--- config.mk ---
export PLATFORM = asap7
export DESIGN_NAME = irq_request_latch
export DESIGN_NICKNAME = d
export VERILOG_FILES = /design/src/rtl/irq_request_latch.sv
export SDC_FILE = /design/constraint.sdc
export NUM_CORES = 1
export LEC_CHECK = 0
export ABC_CLOCK_PERIOD_IN_PS = 500
export BUFFER_PORTS_ARGS = -buffer_cell BUFx3_ASAP7_75t_R
export CAP_MARGIN = 20
export CORE_AREA = 0.5 0.5 8.8 9
export CORNER = BC
export CTS_CLUSTER_SIZE = 25
export DETAILED_ROUTE_END_ITERATION = 8
export DIE_AREA = 0 0 9.3 9.5
export PLACE_DENSITY = 0.63
export SETUP_SLACK_MARGIN = 30.0
export SYNTH_ARGS = -nofsm -noshare
export SYNTH_HDL_FRONTEND = slang
export SYNTH_SLANG_ARGS = --single-unit
--- constraint.sdc ---
# times in ps, capacitances in fF
create_clock -name clk -period 500 [get_ports clk]
set_input_delay 50 -clock clk [delete_from_list [all_inputs] [get_ports clk]]
set_output_delay 50 -clock clk [all_outputs]
set_load 1 [all_outputs]
--- src/rtl/irq_request_latch.sv ---
// irq_request_latch: synchronises raw request lines, turns rising edges into
// sticky pending bits cleared by indexed acknowledge, tracks per-line overflow
// and presents the masked pending vector to the downstream priority encoder.
module irq_request_latch #(
  parameter int              WIDTH    = 8,
  parameter int              IDX_W    = 3,
  parameter logic [WIDTH-1:0] MASK_RST = '1
) (
  input  logic             clk,
  input  logic             rst,
  input  logic [WIDTH-1:0] req,
  input  logic             ack_valid,
  input  logic [IDX_W-1:0] ack_idx,
  input  logic             mask_we,
  input  logic [WIDTH-1:0] mask_wdata,
  input  logic             ovf_clr,
  output logic [WIDTH-1:0] pend_vec,
  output logic             irq_any,
  output logic [WIDTH-1:0] ovf
);

  logic [WIDTH-1:0] sync1;
  logic [WIDTH-1:0] sync2;
  logic [WIDTH-1:0] prev;
  logic [WIDTH-1:0] pending;
  logic [WIDTH-1:0] mask;

  logic [WIDTH-1:0] rise;
  logic [WIDTH-1:0] ack_hit;
  logic [WIDTH-1:0] ovf_set;
  logic [WIDTH-1:0] pending_next;
  logic [WIDTH-1:0] ovf_next;

  // Two-flop synchroniser plus a delayed copy for edge detection. Resetting to
  // all-ones means a line already high at reset release never looks like a rise.
  always_ff @(posedge clk or posedge rst) begin
    if (rst) begin
      sync1 <= '1;
      sync2 <= '1;
      prev  <= '1;
    end else begin
      sync1 <= req;
      sync2 <= sync1;
      prev  <= sync2;
    end
  end

  // Decode the acknowledge index into a one-hot clear vector; out-of-range
  // indices match no line and are therefore ignored.
  always_comb begin
    ack_hit = '0;
    if (ack_valid) begin
      for (int unsigned i = 0; i < WIDTH; i++) begin
        if (ack_idx == IDX_W'(i)) ack_hit[i] = 1'b1;
      end
    end
  end

  // Next-state for pending and overflow: a new event beats a same-cycle ack,
  // and an event replacing an acked one is not an overflow. A fresh overflow
  // beats ovf_clr on its own bit.
  always_comb begin
    rise         = sync2 & ~prev;
    ovf_set      = rise & pending & ~ack_hit;
    pending_next = rise | (pending & ~ack_hit);
    ovf_next     = (ovf_clr ? '0 : ovf) | ovf_set;
  end

  // Pending, overflow and mask registers.
  always_ff @(posedge clk or posedge rst) begin
    if (rst) begin
      pending <= '0;
      ovf     <= '0;
      mask    <= MASK_RST;
    end else begin
      pending <= pending_next;
      ovf     <= ovf_next;
      if (mask_we) mask <= mask_wdata;
    end
  end

  // Masking only hides pending bits from the encoder; it never clears them.
  always_comb begin
    pend_vec = pending & mask;
    irq_any  = |pend_vec;
  end

endmodule

==> impl_metrics.csv <==
group,metric,value,unit
setup_path,cp_data_arrival_time,185,ps
route,detail_route.drc_violations,0,
clock_tree,cts-htree-levels,2,
flow_run,max-cap-violations,0,
die,floorplan.core_area,68.70,um^2
clock_tree,clk_pin_slew_worst_paths,32,ps
synthesis,synth_largest_area_cell,"DFFASRHQNx1_ASAP7_75t_R",
setup_path,timing.critical_path.to_type,"output pin",
clock_tree,clock-sinks,48,
global_routing,grt_max_degree,49,
route,drt_iter0_drc,40,
timing,worst_slew_margin_rel,0.4070,
final_layout,drive_gt1_frac,0.2716,
clock_tree,post_cts.resized_instances,0,
place,place.port_buffers,40,
clock_tree,numCtsBuffers,5,
route,routed_wirelength,391,um
timing,maxClockFrequency,4.246,GHz
die,effective_utilization_at_floorplan,0.3831,
timing,setup-violations-final,0,
final_layout,area.growth.synth_to_final,30.75,%
timing,setup_total_negative_slack,0,ps
route,wl_per_cell,1.282,um
setup_path,timing.critical_path.required,450,ps
route,drtAntennaViolNets,0,
timing,finalHoldViolations,0,
synthesis,synthesis.instances,148,
die,fp.dieH,9.500,um
route,via_to_cell_ratio,5.193,
pwr,worst_ir_drop_vdd,0.001755,V
setup_path,critPathLaunchType,"flop",
die,die_area,88.35,um^2
synthesis,synth.distinct_cells,17,
timing,finalCriticalPeriod,235.5,ps
route,first_pass_iters,3,
hold_path,worst_hold_path_type,"in -> reg",
pwr,power_leakage,14.26,nW
global_routing,first_pass_grt_wire_length,680,um
final_layout,layout_net_count,266,
clock_tree,clk_path_buf_depth,2,
timing,tightest_slew,189.7,ps
pwr,powerDensity,7392,nW/um^2
global_routing,grt_usage,0.06176,
global_routing,grt_pass1_vias,1524,
clock_tree,tritoncts_clock_tree,"done",
setup_path,crit_path_max_fanout,3,
timing,min_period_over_period,0.4710,
clock_tree,cts-root-buf,"BUFx2_ASAP7_75t_R",
final_layout,design_area,34.41,um^2
global_routing,grt_overflow,0,
final_layout,n_antenna_cell,0,
place,dp.final_hpwl,292.4,um
synthesis,syn_area_per_cell,0.1778,um^2
die,top_level_ports,41,
synthesis,ys_top_cells_by_area,"DFFASRHQNx1_ASAP7_75t_R, INVx1_ASAP7_75t_R, OAI22x1_ASAP7_75t_R, NAND2x1_ASAP7_75t_R, OA21x2_ASAP7_75t_R",
synthesis,synth.ff_latch_count,48,
timing,timing.clock.skew,4.061,ps
clock_tree,later_pin_clock_latency_in_the_skew_report,42,ps
die,die_width,9.300,um
die,num_rows,31,
route,detailroute.via_count,1584,
synthesis,synthDominantCellAreaShare,0.6914,
synthesis,yosysSeqAreaShare,0.6914,
place,postPlaceCellArea,33.55,um^2
timing,drv_slew,0,
status,outcome,"complete, no violations",
place,gp_congestion,0.5349,
setup_path,worst-setup-path-type,"reg -> out",
synthesis,synth_area,26.32,um^2
synthesis,synth-warning-count,1,
timing,setup_repair_after_global_routing_missed_its_margin,"false",
==> cell type report <==
cell class              instances  area, um^2
fillers                       365       34.29
clock buffers                   6      0.5395
clock inverters                 2      0.1750
well taps                      62       1.808
multi-input cells              60       6.313
flip-flops and latches         48       18.20
inverters                      37       1.633
repair buffers                 42       3.645
tie cells                      48       2.100
==> synth_stat cells <==
library cell,count
OR3x1_ASAP7_75t_R,4
NOR2x2_ASAP7_75t_R,4
AO21x1_ASAP7_75t_R,4
AO32x1_ASAP7_75t_R,3
TIEHIx1_ASAP7_75t_R,1
AND4x1_ASAP7_75t_R,2
NAND2x1_ASAP7_75t_R,10
NOR2x1_ASAP7_75t_R,6
OA21x2_ASAP7_75t_R,8
BUFx2_ASAP7_75t_R,2
AND3x1_ASAP7_75t_R,3
OR5x1_ASAP7_75t_R,1
AND2x2_ASAP7_75t_R,3
INVx1_ASAP7_75t_R,37
DFFASRHQNx1_ASAP7_75t_R,48
OAI22x1_ASAP7_75t_R,9
OR4x1_ASAP7_75t_R,3
==> kinds of logic (layout without fill, tap and decap cells) <==
group | after synthesis | after routing | share of synthesized area
DFF | 48 | 48 | 0.6914
and+or+nand+nor | 36 | 36 | 0.1324
AOI/OAI and AO/OA | 24 | 24 | 0.1075
buffers and inverters | 39 | 87 | 0.06704
other | 1 | 48 | 0.001662
==> per-layer routing <==
layer,global-route usage,part of all wire,wire length [um]
M3,0.1165,0.48,187
M4,0.02764,0.10,41
M5,0.02301,0.031,12
M6,0,0,0
M7,0,0,0
M2,0.1380,0.38,150
==> report_power, final <==
group | internal [mW] | switching, mW | total [mW]
Clock | 0.0257 | 0.0472 | 0.0729
Sequential | 0.129 | 0.00828 | 0.138
Combinational | 0.0221 | 0.0218 | 0.0439
==> worst paths after layout <==
| path | slack (ps) | depth (start not counted) | end | startpoint |
|---|---|---|---|---|
| worst max-delay path | 265 | 4 | irq_any | pending[5]$_DFF_PP0_ |
| worst max register to register | 392 | 2 | ovf[6]$_DFF_PP0_ | pending[6]$_DFF_PP0_ |
| worst min-delay path | 3 | 1 | sync1[4]$_DFF_PP1_ | req[4] |
| worst min register to register | 30 | 1 | sync2[4]$_DFF_PP1_ | sync1[4]$_DFF_PP1_ |
| max in group asynchronous | 380 | 2 | sync2[6]$_DFF_PP1_ | rst |
| min in group asynchronous | 46 | 2 | ovf[3]$_DFF_PP0_ | rst |
==> state kept, by name (all words and copies together), names as in the netlist <==
register,count
pending,8
mask,8
prev,8
sync2,8
ovf,8
sync1,8
==> worst max-delay path, cell delays in order, from the launching register on <==
cell                     delay [ps]
DFFASRHQNx1_ASAP7_75t_R          57
NOR2x2_ASAP7_75t_R               14
OR4x1_ASAP7_75t_R                27
OR5x1_ASAP7_75t_R                32
BUFx3_ASAP7_75t_R                14
==> stage by stage <==
step	instances	power, mW	util	hold WS [ps]	setup WS, ps
3_5_place_dp	295	0.1850	0.4883	31.26	313.3
2_1_floorplan	195	0.1668	-	30.83	286.4
5_1_grt	305	0.2632	0.5008	0.06616	258.2
4_1_cts	303	0.2559	0.4987	2.313	263.6
6_report	305	0.2544	0.5008	2.847	264.5
3_3_place_gp	295	0.1845	0.4883	30.89	313.2
==> cell usage in the layout, fill, tap and decap left out, types with 4 or more instances in the layout <==
cell and instances:
DFFASRHQNx1_ASAP7_75t_R 48, TIEHIx1_ASAP7_75t_R 48, BUFx3_ASAP7_75t_R 40, INVx1_ASAP7_75t_R 36
NAND2x1_ASAP7_75t_R 10, OAI22x1_ASAP7_75t_R 9, OA21x2_ASAP7_75t_R 8, BUFx2_ASAP7_75t_R 7
NOR2x1_ASAP7_75t_R 6, OR3x1_ASAP7_75t_R 4, AO21x1_ASAP7_75t_R 4, NOR2x2_ASAP7_75t_R 4
==> repair_timing <==
| item | CTS | global route |
|---|---|---|
| setup buffers | 0 | 0 |
| hold buffers | 0 | 2 |
| hold endpoints to repair | 0 | 2 |
(Power assumes the default switching activity.)
